===== config.mk =====
export PLATFORM = ihp-sg13g2
export DESIGN_NAME = dm_abstract_cmd
export DESIGN_NICKNAME = d
export VERILOG_FILES = /design/src/rtl/dm_pkg.sv /design/src/rtl/dm_cmd_decode.sv /design/src/rtl/dm_abstract_cmd.sv
export SDC_FILE = /design/constraint.sdc
export NUM_CORES = 1
export LEC_CHECK = 0
export CELL_PAD_IN_SITES_DETAIL_PLACEMENT = 0
export CELL_PAD_IN_SITES_GLOBAL_PLACEMENT = 1
export CORE_ASPECT_RATIO = 0.75
export CORE_MARGIN = 20
export CORE_UTILIZATION = 51
export DETAILED_ROUTE_END_ITERATION = 10
export DONT_BUFFER_PORTS = 1
export GPL_ROUTABILITY_DRIVEN = 0
export HOLD_SLACK_MARGIN = 0.03
export PLACE_DENSITY_LB_ADDON = 0.1
export SLEW_MARGIN = 15
export SYNTH_ARGS = -nofsm -noshare
export SYNTH_HDL_FRONTEND = slang
export SYNTH_SLANG_ARGS = --single-unit

===== constraint.sdc =====
create_clock -name clk_i -period 2.94 [get_ports clk_i]
set_clock_uncertainty 0.05 [all_clocks]
set_input_delay 0.588 -clock clk_i [delete_from_list [all_inputs] [get_ports clk_i]]
set_output_delay 0.588 -clock clk_i [all_outputs]
set_load 0.01 [all_outputs]

===== src/rtl/dm_pkg.sv =====
// Shared types and constants for the debug-module abstract command block.
// Command field positions, error codes and FSM states.
package dm_pkg;

  typedef enum logic [1:0] {
    S_IDLE,
    S_CHECK,
    S_ACCESS,
    S_DONE
  } state_e;

  typedef enum logic [2:0] {
    ERR_NONE       = 3'd0,
    ERR_BUSY       = 3'd1,
    ERR_NOTSUP     = 3'd2,
    ERR_EXCEPT     = 3'd3,
    ERR_HALTRESUME = 3'd4
  } cmderr_e;

  localparam int CMDTYPE_HI   = 31;
  localparam int CMDTYPE_LO   = 24;
  localparam int AARSIZE_HI   = 22;
  localparam int AARSIZE_LO   = 20;
  localparam int POSTEXEC_BIT = 18;
  localparam int TRANSFER_BIT = 17;
  localparam int WRITE_BIT    = 16;
  localparam int REGNO_HI     = 15;
  localparam int REGNO_LO     = 0;

  localparam logic [15:0] GPR_BASE    = 16'h1000;
  localparam logic [15:0] REGNO_LIMIT = GPR_BASE + 16'h0020;
  localparam logic [2:0]  AARSIZE_32  = 3'd2;

endpackage


===== src/rtl/dm_cmd_decode.sv =====
// Legality check of a latched abstract command.
// Yields the error to raise (or none) and whether a transfer is wanted.
module dm_cmd_decode
  import dm_pkg::*;
(
  input  logic [31:0] cmd_i,
  input  logic        hart_halted_i,
  output cmderr_e     err_o,
  output logic        transfer_o
);

  logic [7:0]  cmdtype;
  logic [2:0]  aarsize;
  logic        postexec;
  logic        transfer;
  logic [15:0] regno;
  logic        ns_raw;
  logic        ex_raw;
  logic        c_halt;
  logic        c_ns;
  logic        c_ex;
  logic        unused_bits;

  assign cmdtype  = cmd_i[CMDTYPE_HI:CMDTYPE_LO];
  assign aarsize  = cmd_i[AARSIZE_HI:AARSIZE_LO];
  assign postexec = cmd_i[POSTEXEC_BIT];
  assign transfer = cmd_i[TRANSFER_BIT];
  assign regno    = cmd_i[REGNO_HI:REGNO_LO];

  assign unused_bits = ^{cmd_i[23], cmd_i[19], cmd_i[WRITE_BIT]};

  assign ns_raw = (cmdtype != 8'd0) || postexec
                || (transfer && aarsize != AARSIZE_32);
  assign ex_raw = transfer && (regno >= REGNO_LIMIT);

  // Priority folded into mutually exclusive terms
  assign c_halt = !hart_halted_i;
  assign c_ns   = hart_halted_i && ns_raw;
  assign c_ex   = hart_halted_i && !ns_raw && ex_raw;

  always_comb begin
    err_o = ERR_NONE;
    unique case (1'b1)
      c_halt:  err_o = ERR_HALTRESUME;
      c_ns:    err_o = ERR_NOTSUP;
      c_ex:    err_o = ERR_EXCEPT;
      default: err_o = ERR_NONE;
    endcase
  end

  assign transfer_o = transfer;

endmodule


===== src/rtl/dm_abstract_cmd.sv =====
// Abstract command engine: accepts a DMI command, checks it and
// performs one register access through the dm_reg handshake.
module dm_abstract_cmd
  import dm_pkg::*;
#(
  parameter int unsigned TIMEOUT_CYCLES = 255
) (
  input  logic        clk_i,
  input  logic        reset_i,
  input  logic        cmd_valid_i,
  input  logic [31:0] cmd_i,
  input  logic        data0_wr_en_i,
  input  logic [31:0] data0_wdata_i,
  input  logic [2:0]  cmderr_clr_i,
  input  logic        hart_halted_i,
  input  logic [31:0] dm_reg_rdata_i,
  input  logic        dm_reg_ack_i,
  output logic [31:0] data0_o,
  output logic        busy_o,
  output logic [2:0]  cmderr_o,
  output logic        dm_reg_rd_wr_en_o,
  output logic        dm_reg_rd_wr_o,
  output logic [15:0] dm_reg_rd_wr_address_o,
  output logic [31:0] dm_reg_wdata_o
);

  localparam logic [7:0] TO_LIM = 8'(TIMEOUT_CYCLES);

  state_e      state_q;
  state_e      state_d;
  logic [31:0] cmd_q;
  logic [31:0] data0_q;
  logic [2:0]  cmderr_q;
  logic [2:0]  cmderr_d;
  logic [7:0]  cnt_q;
  cmderr_e     dec_err;
  logic        dec_xfer;
  cmderr_e     fsm_err;
  logic        fsm_err_set;
  logic        in_access;
  logic        busy;
  logic        accept;
  logic        busy_err;
  logic        timeout;
  logic        rd_ack;

  dm_cmd_decode u_dec (
    .cmd_i         (cmd_q),
    .hart_halted_i (hart_halted_i),
    .err_o         (dec_err),
    .transfer_o    (dec_xfer)
  );

  assign in_access = (state_q == S_ACCESS);
  assign busy      = (state_q != S_IDLE);
  assign accept    = !busy && cmd_valid_i && (cmderr_q == 3'd0);
  assign busy_err  = busy && (cmd_valid_i || data0_wr_en_i)
                   && (cmderr_q == 3'd0);
  assign timeout   = in_access && !dm_reg_ack_i
                   && (8'(cnt_q + 8'd1) == TO_LIM);
  assign rd_ack    = in_access && dm_reg_ack_i && !cmd_q[WRITE_BIT];

  always_comb begin
    state_d     = state_q;
    fsm_err     = ERR_NONE;
    fsm_err_set = 1'b0;
    unique case (state_q)
      S_IDLE: begin
        if (accept) state_d = S_CHECK;
      end
      S_CHECK: begin
        if (dec_err != ERR_NONE) begin
          fsm_err     = dec_err;
          fsm_err_set = 1'b1;
          state_d     = S_DONE;
        end else if (!dec_xfer) begin
          state_d = S_DONE;
        end else begin
          state_d = S_ACCESS;
        end
      end
      S_ACCESS: begin
        if (dm_reg_ack_i) begin
          state_d = S_DONE;
        end else if (timeout) begin
          fsm_err     = ERR_EXCEPT;
          fsm_err_set = 1'b1;
          state_d     = S_DONE;
        end
      end
      S_DONE:  state_d = S_IDLE;
      default: state_d = S_IDLE;
    endcase
  end

  // Any error raised this cycle beats a concurrent clear
  always_comb begin
    cmderr_d = cmderr_q & ~cmderr_clr_i;
    if (fsm_err_set) cmderr_d = fsm_err;
    else if (busy_err) cmderr_d = ERR_BUSY;
  end

  always_ff @(posedge clk_i) begin
    if (!reset_i) begin
      state_q  <= S_IDLE;
      cmd_q    <= '0;
      data0_q  <= '0;
      cmderr_q <= '0;
      cnt_q    <= '0;
    end else begin
      state_q  <= state_d;
      cmderr_q <= cmderr_d;
      if (accept) cmd_q <= cmd_i;
      cnt_q <= in_access ? 8'(cnt_q + 8'd1) : 8'd0;
      if (rd_ack) data0_q <= dm_reg_rdata_i;
      else if (!busy && data0_wr_en_i) data0_q <= data0_wdata_i;
    end
  end

  assign data0_o                = data0_q;
  assign busy_o                 = busy;
  assign cmderr_o               = cmderr_q;
  assign dm_reg_rd_wr_en_o      = in_access;
  assign dm_reg_rd_wr_o         = in_access && cmd_q[WRITE_BIT];
  assign dm_reg_rd_wr_address_o = in_access ? cmd_q[REGNO_HI:REGNO_LO] : 16'h0;
  assign dm_reg_wdata_o         = data0_q;

endmodule


Word-level counts from Yosys, hierarchy flattened
Cells that the tools add are included.
Widths: inputs -> output; s select.
Word-level totals
  logic and storage cells: 67
  flip-flop bits (word level): 77
Operators by class
  eq/ne operators: 7
  bitwise logic cells: 2
  magnitude comparators: 1
  reductions and logical operators: 31
  add/subtract/negate cells: 1
  muxes and demuxes: 20
Operators with widths (count)
  $mux 32: 2
  $ge 16x13->1 const B: 1
  $mux 16: 1
  $logic_and 1x1->1: 15
  $mux 2: 5
  $mux 3: 3
  $pmux 3 s3: 1
  $add 8x1->8 const B: 1
  $eq 8x8->1 const B: 1
  $pmux 2 s4: 1
  $reduce_bool 8->1: 1
  $ne 3x2->1 const B: 2
  $pmux 3 s2: 1
  $logic_not 1->1: 5
  $mux 1: 5
  $eq 2x2->1 const B: 2
  $reduce_and 2->1: 2
  $reduce_bool 2->1: 2
  $and 3x3->3: 1
  $logic_not 3->1: 1
  $logic_or 1x1->1: 3
  $not 3->3: 1
  $reduce_bool 3->1: 1
  $eq 2x1->1 const B: 1
  3 further kinds: 3

Logic depth before layout (Yosys ltp)
Gate-level depths: netlist (run 1).
  depth after elaboration: 11
  gate-level depth with buffers: 6

Cells and area by module
From an unflattened synthesis (run 1), not the netlist that was laid out.
Second synthesis, totals
  cell total of the unflattened synthesis: 399
  area, all modules: 7129.3 um^2
By module, submodules not included
  dm_abstract_cmd: area each 6933.4 um^2, cells each 381, times used 1
  dm_cmd_decode: area each 196.0 um^2, cells each 18, times used 1

Worst setup path after synthesis (run 1)
OpenSTA, ideal clock, no wires.
  path kind: input to register
  from: in cmd_valid_i
  to: reg cmd_q[27]
  path buffers: 2
  library setup time: 0.117 ns
  path slack: 1.581 ns
  cell stages on the path: 6
  data arrival time: 1.192 ns
  cell sequence: nor2b_1 -> nand3_1 -> buf_1 -> buf_4 -> mux2_2 -> and2_1
On the way
  word-level cells in the longest chain between the ends: 2
RTL lines
  start, declared: RTL line dm_abstract_cmd.sv:10  | input logic cmd_valid_i,
  $logic_and 1x1->1 (2 in a row): RTL line dm_abstract_cmd.sv:56  | assign accept = !busy && cmd_valid_i && (cmderr_q == 3'd0);
  end signal, assigned: RTL line dm_abstract_cmd.sv:113  | if (accept) cmd_q <= cmd_i;
  end, declared: RTL line dm_abstract_cmd.sv:31  | logic [31:0] cmd_q;
No other way between the ends.
A chain may end at the register's enable or synchronous reset.

Worst setup path in the final report (run 1)
  from: reg state_q[1]
  to: out dm_reg_rd_wr_address_o[1]
On the way
  word-level cells in the longest chain between the ends: 2
RTL lines
  start, declared: RTL line dm_abstract_cmd.sv:29  | state_e state_q;
  start signal, assigned: RTL line dm_abstract_cmd.sv:111  | state_q <= state_d;
  $eq 2x2->1: RTL line dm_abstract_cmd.sv:54  | assign in_access = (state_q == S_ACCESS);
  $mux 16: RTL line dm_abstract_cmd.sv:125  | assign dm_reg_rd_wr_address_o = in_access ? cmd_q[REGNO_HI:REGNO_LO] : 16'h0;
  end, declared: RTL line dm_abstract_cmd.sv:23  | output logic [15:0] dm_reg_rd_wr_address_o,
No other way between the ends.

==> results of run 1 <==
through the flow:
step	instances	area (sq um)
after floorplan	494	7830
after global placement	466	7590
after detailed placement	466	7590
after CTS	488	8010
after global routing	488	8010
final	488	8010
state kept, by name, indices dropped and copies added (netlist names):
register	count
cmderr_o	3
cnt_q	8
data0_o	32
cmd_q	30
state_q	2
cell type report:
| cell class | instances | area (sq um) | share of cell area (%) |
|---|---|---|---|
| flip-flops and latches | 75 | 3670 | 45.9 |
| clock buffers | 17 | 392 | 4.89 |
| inverters | 7 | 38.1 | 0.476 |
| tie cells | 75 | 544 | 6.80 |
| multi-input cells | 282 | 3130 | 39.1 |
| clock inverters | 5 | 27.2 | 0.340 |
| repair buffers | 27 | 198 | 2.47 |
synthesized netlist by cell type, types with 5 or more instances:
cell	count	area share [%]
dfrbpq_1	75	50
nor4_1	5	0.75
o21ai_1	5	0.62
buf_1	48	4.8
and2_1	50	6.2
nand2_1	8	0.80
nor3_1	35	4.4
buf_4	6	1.2
nor2b_1	37	4.6
mux2_1	61	15
inv_1	7	0.52
nor2_1	46	4.6
power breakdown:
group / total, W / switching [W] / internal (W)
Sequential: 0.00187 / 0.000175 / 0.00170
Combinational: 0.000750 / 0.000324 / 0.000426
Clock: 0.000685 / 0.000270 / 0.000414
metal layers:
layer	global-route usage, %	vias to the layer above	wire length, um
Metal1	-	1474	-
Metal2	18.0	1158	7540
Metal3	12.3	19	6360
Metal4	0.0183	2	67
Metal5	0	-	1
logic make-up after synthesis:
group	Yosys count
and+or+nand+nor	201
DFF	75
muxes	62
buffers and inverters	62
AOI/OAI and AO/OA	12
xor gates and xnor gates	7
other	1
path summary, 6_finish.rpt:
kind / start / slack (ns) / end / cells past startpoint
worst max-delay path: state_q[1]$_SDFFE_PN0P_ / 1.08 / dm_reg_rd_wr_address_o[1] / 4
worst max register to register: state_q[0]$_SDFFE_PN0P_ / 1.32 / cmd_q[22]$_SDFFE_PN0P_ / 6
worst min-delay path: cnt_q[0]$_SDFF_PN0_ / 0.27 / cnt_q[0]$_SDFF_PN0_ / 1
worst min register to register: cnt_q[0]$_SDFF_PN0_ / 0.27 / cnt_q[0]$_SDFF_PN0_ / 1
worst max-delay path: cells and delay by family (launching register included):
family                 cells  cell delay, ns
buffers and inverters      2            0.33
flip-flops                 1            0.23
AND/OR/NAND/NOR            2            0.33
==> flow_summary_export.csv, run 1 <==
group,metric,value,unit
outcome,outcome,"finished with violations",
outcome,violations,"max-fanout violations",
synthesis,netlist_area,0.00730,sq mm
hold_path,hold_class,"flop to flop",
synthesis,synth.distinct_cells,32,
drt,vias,2653,
clocking,insertion_delay,0.33,ns
critical_path,cpMaxStageDelayCell,"dfrbpq_1",
drt,drtIter0Drc,73,
placement,hpwl,11500,um
floorplan,die-height,144,um
finish,utilization,59.1,%
clocking,htreeDepth,4,
clocking,ctsHoldBuffers,0,
timing,drv_fanout,1,
finish,drive_gt1_share,4.71,%
floorplan,die_area,0.0256,sq mm
synthesis,synth_compound_area_share,1.64,%
critical_path,path_class,"flop to output port",
synthesis,synth_comb_area_leader,"simple AND/OR/NAND/NOR gates",
critical_path,cpMostUsedCell,"buf_1",
floorplan,tap_cells,0,
synthesis,synth_xor_area_share,1.39,%
finish,antenna_cells,0,
timing,max_slew_margin,85.0,%
timing,whs,0.270,ns
timing,max_slew.worst_pin.slew,0.377,ns
synthesis,synth.yosys.seq_area_share,50.3,%
drt,finalWirelength,14000,um
synthesis,ys_warn_count,1,
critical_path,cp_cell_sequence,"nor2b_2 > buf_1 > buf_1 > and2_1",
floorplan,fp.dieW,178,um
timing,fmax,0.539,GHz
timing,period_minus_slack,1.86,ns
synthesis,ys_ff_latch,75,
drt,drc,0,
timing,min_period_over_period,63.1,%
timing,finalSetupViolations,0,
floorplan,start_util,53.9,%
clocking,postCtsSetupRepairBufs,0,
placement,dp_slack,1.00,ns
placement,io_buffers,0,
timing,rsz0062_at_grt,"no",
timing,setup_slack,1.08,ns
clocking,cts.clk_slew.worst_paths,0.03,ns
floorplan,io_pins,191,
drt,wl_per_cell,28.6,um
critical_path,cp.required,2.30,ns
clocking,clk_root_buffer_cell,"buf_4",
pwr,irDropWorstVdd,0.00346,V
finish,final_nets,590,
clocking,cts_inserted_buffers,17,
finish,layout_common_cells,"dfrbpq_1, tiehi, mux2_1",
clocking,cts.path.max_buffers,2,
global_routing,globalRouteTotalUtil,7.41,%
job,max-cap-violations,0,
clocking,tritoncts,"done",
synthesis,synthFlopType,"dfrbpq_1",
critical_path,critPathMaxFanout,7,
timing,hold_viol,0,
timing,setup_tns,0,ns
clocking,ctsResizeCount,0,
global_routing,grt_overflow_total,0,
drt,drtPass1Iterations,4,
pwr,static-leakage-power,383,nW
floorplan,coreArea,0.0135,sq mm
critical_path,critPathArrivalTime,1.22,ns
synthesis,syn_inst,420,
floorplan,rows,26,
critical_path,worstSetupEndpointType,"output port",
synthesis,yosys.area_share.simple,24.5,%
drt,drt.antenna.violating_nets,0,
pwr,pwr_density_cell,413,mW/mm^2
critical_path,cp-start-kind,"flop",
global_routing,grt_start_max_net_pins,36,
pwr,finalPower,0.00331,W
global_routing,grt_pass1_wl,20400,um
synthesis,syn_avg_cell_area,17.4,sq um
finish,syn_to_final_growth,9.72,%
global_routing,grt_pass1_vias,2878,
critical_path,slowest_delay,0.23,ns
global_routing,antenna_found_initial,0,
drt,via_per_inst,5.44,
clocking,cts.sinks,75,
finish,n_fill_cell,718,
synthesis,synthMuxAreaShare,15.4,%
timing,drv_slew,0,
Power figures use the tool's default switching activity.
==> run 2, diff against run 1 <==
--- a/config.mk
+++ b/config.mk
@@ -9,7 +9,7 @@
 export CELL_PAD_IN_SITES_GLOBAL_PLACEMENT = 1
 export CORE_ASPECT_RATIO = 0.75
 export CORE_MARGIN = 20
-export CORE_UTILIZATION = 51
+export CORE_UTILIZATION = 43
 export DETAILED_ROUTE_END_ITERATION = 10
 export DONT_BUFFER_PORTS = 1
 export GPL_ROUTABILITY_DRIVEN = 0
==> constraint.sdc (replaced) <==
create_clock -name clk_i -period 1.6 [get_ports clk_i]
set_clock_uncertainty 0.05 [all_clocks]
set_input_delay 0.32 -clock clk_i [delete_from_list [all_inputs] [get_ports clk_i]]
set_output_delay 0.32 -clock clk_i [all_outputs]
set_load 0.01 [all_outputs]
==> flow_summary_export.csv, run 2 (same netlist as run 1, synthesis figures left out) <==
group,metric,value,unit
hold_path,hold_path_depth,1,
timing,period_minus_slack,1.47,ns
timing,finalSetupViolations,0,
finish,layout_common_cells,"dfrbpq_1, tiehi, mux2_1",
finish,final_nets,595,
timing,max_slew_margin,89.6,%
finish,syn_to_final_growth,15.3,%
drt,drc,0,
hold_path,hold_class,"primary input to flop",
global_routing,grt_overflow_total,0,
clocking,ctsHoldBuffers,0,
drt,metal2_length,7290,um
global_routing,globalRouteTotalUtil,6.75,%
job,max-cap-violations,0,
clocking,insertion_delay,0.29,ns
placement,dp_slack,0.257,ns
placement,hpwl,11300,um
finish,n_fill_cell,928,
critical_path,critPathArrivalTime,1.10,ns
pwr,p_sw,0.00155,W
pwr,pwr_density_cell,829,mW/mm^2
drt,drtIter0Drc,75,
clocking,cts.sinks,75,
floorplan,die_area,0.0291,sq mm
critical_path,cp-start-kind,"flop",
critical_path,cp.required,1.23,ns
pwr,p_int,0.00543,W
floorplan,tap_cells,0,
clocking,htreeDepth,4,
drt,drtPass1Iterations,4,
floorplan,fp.dieW,190,um
global_routing,grt_pass1_vias,2934,
drt,wl_per_cell,28.5,um
clocking,tritoncts,"done",
clocking,postCtsSetupRepairBufs,0,
floorplan,start_util,44.3,%
timing,min_period_over_period,92.1,%
floorplan,io_pins,191,
placement,io_buffers,0,
floorplan,coreArea,0.0165,sq mm
floorplan,rows,29,
pwr,p_clk_share,30.5,%
timing,hold_viol,0,
global_routing,grt_pass1_wl,21200,um
drt,finalWirelength,14000,um
global_routing,grt_start_max_net_pins,36,
drt,route.metal4.wl,85,um
clocking,cts.path.max_buffers,2,
finish,largest_reg_flops,32,
clocking,ctsResizeCount,1,
timing,drv_fanout,1,
critical_path,critPathMaxFanout,8,
outcome,outcome,"finished with violations",
timing,fmax,0.678,GHz
finish,regArea,0.00367,sq mm
finish,multi_input_area,0.00313,sq mm
timing,whs,0.0618,ns
critical_path,path_class,"flop to output port",
pwr,p_seq_share,49.3,%
finish,antenna_cells,0,
floorplan,die-height,153,um
critical_path,rr_worst_depth,6,
finish,drive_gt1_share,5.68,%
pwr,pwr-share-comb,20.2,%
drt,metal3_length,6660,um
clocking,clk_root_buffer_cell,"buf_8",
global_routing,antenna_found_initial,0,
critical_path,worstSetupEndpointType,"output port",
timing,setup_slack,0.126,ns
drt,drt.antenna.violating_nets,0,
pwr,irDropWorstVdd,0.00532,V
finish,utilization,51.1,%
timing,setup_tns,0,ns
timing,drv_slew,0,
drt,vias,2644,
pwr,static-leakage-power,553,nW
drt,via_per_inst,5.36,
timing,rsz0062_at_grt,"no",
clocking,cts_inserted_buffers,17,
timing,max_slew.worst_pin.slew,0.260,ns
outcome,violations,"max-fanout violations",
pwr,switching_share,22.2,%
clocking,cts.clk_slew.worst_paths,0.03,ns
[run 2: final cells by class]
cell class / count / share of cell area, %
Multi-Input combinational cell: 282 / 37.2
Clock buffer: 17 / 8.90
Timing Repair Buffer: 32 / 2.95
Inverter: 7 / 0.453
Clock inverter: 5 / 0.323
Sequential cell: 75 / 43.7
Tie cell: 75 / 6.47
[run 2: power by group through the flow]
stage | Combinational (W) | Clock, W | Sequential, W
2_1_floorplan | 0.00136 | 0 | 0.00332
3_3_place_gp | 0.00139 | 0 | 0.00347
3_5_place_dp | 0.00141 | 0 | 0.00347
4_1_cts | 0.00142 | 0.00217 | 0.00345
5_1_grt | 0.00157 | 0.00226 | 0.00349
6_report | 0.00141 | 0.00213 | 0.00344
[run 2: routing by layer]
metal   part of all wire (%)  vias to the layer above  GRT usage [%]
Metal1                     -                     1496              -
Metal2                    52                     1132           15.8
Metal3                    47                       16           11.6
Metal4                  0.61                        0         0.0153
Metal5                     0                        -              0
[run 2: critical path: stages, from the launching register on]
cell      delay, ns
dfrbpq_1       0.23
nor2b_2        0.17
buf_2          0.13
buf_2          0.13
and2_1         0.14
[run 2: path summary, 6_finish.rpt]
kind / end / slack (ns) / start
setup reg to reg: data0_o[8]$_SDFFE_PN0P_ / 0.29 / state_q[1]$_SDFFE_PN0P_
hold / removal: cmd_q[3]$_SDFFE_PN0P_ / 0.06 / reset_i
hold reg to reg: cnt_q[0]$_SDFF_PN0_ / 0.27 / cnt_q[0]$_SDFF_PN0_
setup / recovery: dm_reg_rd_wr_address_o[7] / 0.13 / state_q[1]$_SDFFE_PN0P_
[run 2: stage by stage]
stage	cell area [sq um]	instances	total power (W)
6_report	8420	493	0.00698
5_1_grt	8420	493	0.00732
4_1_cts	8410	493	0.00705
3_5_place_dp	7640	471	0.00488
3_3_place_gp	7640	471	0.00486
2_1_floorplan	7830	494	0.00468
==> run 3, diff against run 2 <==
--- a/config.mk
+++ b/config.mk
@@ -5,11 +5,12 @@
 export SDC_FILE = /design/constraint.sdc
 export NUM_CORES = 1
 export LEC_CHECK = 0
+export ABC_AREA = 1
 export CELL_PAD_IN_SITES_DETAIL_PLACEMENT = 0
 export CELL_PAD_IN_SITES_GLOBAL_PLACEMENT = 1
 export CORE_ASPECT_RATIO = 0.75
 export CORE_MARGIN = 20
-export CORE_UTILIZATION = 43
+export CORE_UTILIZATION = 41
 export DETAILED_ROUTE_END_ITERATION = 10
 export DONT_BUFFER_PORTS = 1
 export GPL_ROUTABILITY_DRIVEN = 0
==> flow_summary_export.csv, run 3 <==
group,metric,value,unit
synthesis,synth.distinct_cells,20,
clocking,insertion_delay,0.30,ns
floorplan,die-height,150,um
synthesis,synth_top_area_share,55.2,%
global_routing,grt_overflow_total,0,
critical_path,reg2reg_from,"state_q[1]$_SDFFE_PN0P_",
pwr,switching_share,20.9,%
pwr,p_int,0.00466,W
finish,antenna_cells,0,
critical_path,critPathArrivalTime,0.98,ns
drt,vias,2909,
timing,fmax,0.739,GHz
finish,layout_common_cells,"dfrbpq_1, tiehi, a21oi_1",
floorplan,coreArea,0.0155,sq mm
critical_path,cpMaxStageDelayCell,"dfrbpq_1",
placement,hpwl,12000,um
finish,layout.cells.non_filler,517,
timing,setup_tns,0,ns
pwr,p_seq_share,52.4,%
clocking,cts_inserted_buffers,17,
synthesis,synth_top_cell_by_area,"dfrbpq_1",
global_routing,grt_pass1_wl,21300,um
clocking,cts.path.max_buffers,2,
drt,drc,0,
global_routing,grt_pass1_vias,3099,
synthesis,synthFlopType,"dfrbpq_1",
timing,max_slew_margin,89.2,%
critical_path,regToRegSetupSlack,0.25,ns
pwr,static-leakage-power,511,nW
critical_path,cp_cell_sequence,"inv_1 > nor2_2 > inv_2 > buf_1 > nor2_1",
timing,hold_viol,0,
synthesis,synth.most_common_cell,"dfrbpq_1",
global_routing,globalRouteTotalUtil,6.97,%
finish,syn_to_final_growth,18.2,%
drt,wl_per_cell,28.7,um
critical_path,worstSetupEndpointType,"output port",
pwr,p_clk_share,36.2,%
floorplan,rows,28,
critical_path,slowest_delay,0.19,ns
critical_path,path_class,"flop to output port",
timing,min_period_over_period,84.6,%
drt,drtPass1Iterations,4,
clocking,htreeDepth,4,
timing,max_slew.worst_pin.slew,0.270,ns
clocking,postCtsSetupRepairBufs,0,
finish,drive_gt1_share,5.42,%
placement,io_buffers,0,
pwr,irDropWorstVdd,0.00798,V
finish,largest_reg_flops,32,
critical_path,r2r-end,"data0_o[5]$_SDFFE_PN0P_",
synthesis,ys_warn_count,1,
timing,drv_fanout,2,
job,max-cap-violations,0,
finish,n_fill_cell,923,
hold_path,min_from,"reset_i",
hold_path,hold_class,"primary input to flop",
synthesis,ys_ff_latch,75,
clocking,cts.sinks,75,
clocking,tritoncts,"done",
global_routing,grt_start_max_net_pins,34,
synthesis,synth.yosys.seq_area_share,55.2,%
hold_path,hold_path_depth,2,
floorplan,die_area,0.0282,sq mm
critical_path,cp_num_buf_inv,3,
drt,via_per_inst,5.63,
outcome,violations,"max-fanout violations",
critical_path,crit_family,"buffers and inverters",
critical_path,cp.required,1.23,ns
timing,setup_slack,0.247,ns
finish,final_nets,619,
outcome,outcome,"finished with violations",
drt,drt.antenna.violating_nets,0,
synthesis,ys_top_cells_by_area,"dfrbpq_1, a21oi_1, buf_1",
global_routing,antenna_found_initial,0,
hold_path,holdPathEnd,"state_q[0]$_SDFFE_PN0P_",
critical_path,cp-start-kind,"flop",
timing,finalSetupViolations,0,
floorplan,tap_cells,0,
pwr,pwr_density_cell,749,mW/mm^2
timing,drv_slew,0,
floorplan,io_pins,191,
timing,period_minus_slack,1.35,ns
critical_path,critPathMaxFanout,8,
pwr,p_sw,0.00123,W
floorplan,start_util,42.9,%
clocking,clk_root_buffer_cell,"buf_8",
synthesis,netlist_area,0.00666,sq mm
drt,drtIter0Drc,92,
floorplan,fp.dieW,187,um
critical_path,rr_worst_depth,9,
timing,rsz0062_at_grt,"no",
placement,dpl.cell_count,494,
drt,finalWirelength,14900,um
clocking,cts.clk_slew.worst_paths,0.03,ns
synthesis,syn_inst,438,
synthesis,ys_top_cells_by_count,"dfrbpq_1, a21oi_1, buf_1, inv_1, nor2_1",
placement,dp_slack,0.210,ns
pwr,pwr-share-comb,11.4,%
synthesis,syn_avg_cell_area,15.2,sq um
## run 3: changes by cell type after synthesis, moves of 20 or more
cell     change
a21oi_1     +63
mux2_1      -61
and2_1      -50
inv_1       +41
nand3_1     +33
a22oi_1     +32
nor2b_1     -30
o21ai_1     +26
nor3_1      -20
## run 3: stage by stage
stage                     hold slack [ns]  total power, W  area [sq um]  util [%]
final                              0.0712         0.00590          7880      50.7
after global routing               0.0322         0.00617          7880      50.7
after CTS                          0.0614         0.00595          7860      50.6
after detailed placement            0.225         0.00379          7080      45.6
after global placement              0.222         0.00377          7080      45.6
after floorplan                     0.206         0.00360          7200         -
## run 3: kinds of logic after synthesis
| logic type | synth area share (%) |
|---|---|
| XOR/XNOR | 0.218 |
| buffers and inverters | 10.5 |
| flip-flops | 55.2 |
| AND/OR/NAND/NOR | 15.1 |
| AO/OA/AOI/OAI | 18.9 |
| other | 0.109 |
## run 3: worst max-delay path by stage
stage               slack (ns)                         to  cells after the start                    start
floorplan                 0.47   data0_o[22]$_SDFFE_PN0P_                      8  state_q[1]$_SDFFE_PN0P_
global placement          0.28    data0_o[5]$_SDFFE_PN0P_                      8  state_q[1]$_SDFFE_PN0P_
detailed placement        0.21    data0_o[3]$_SDFFE_PN0P_                      8  state_q[1]$_SDFFE_PN0P_
CTS                       0.19  dm_reg_rd_wr_address_o[0]                      5  state_q[1]$_SDFFE_PN0P_
global route              0.13  dm_reg_rd_wr_address_o[0]                      4  state_q[0]$_SDFFE_PN0P_
finish                    0.25  dm_reg_rd_wr_address_o[1]                      5  state_q[1]$_SDFFE_PN0P_
## run 3: cell type report
type	instances	area, sq um	area share [%]
Multi-Input combinational cell	254	2280	29.0
Timing Repair Buffer	42	328	4.17
Clock inverter	5	27.2	0.346
Inverter	49	269	3.41
Sequential cell	75	3670	46.6
Tie cell	75	544	6.91
Clock buffer	17	749	9.51
## run 3: per-layer routing
layer   vias to the layer above  track usage [%]  wire length, um
Metal1                     1591                -                -
Metal2                     1282             17.0             7930
Metal3                       36             11.5             6870
Metal4                        0           0.0163               70
Metal5                        -                0                0
## run 3: power groups by stage
| stage | Sequential (W) | Clock (W) | Combinational, W |
|---|---|---|---|
| after floorplan | 0.00304 | 0 | 0.000560 |
| after global placement | 0.00312 | 0 | 0.000655 |
| after detailed placement | 0.00312 | 0 | 0.000667 |
| after CTS | 0.00310 | 0.00218 | 0.000671 |
| after global routing | 0.00312 | 0.00228 | 0.000778 |
| final | 0.00309 | 0.00213 | 0.000669 |
## run 3: repair_timing
action / in CTS / in global routing
gates resized for setup: 0 / 0
hold endpoints to repair: 0 / 12
endpoints found under the setup margin: 0 / 0
hold buffers: 0 / 1
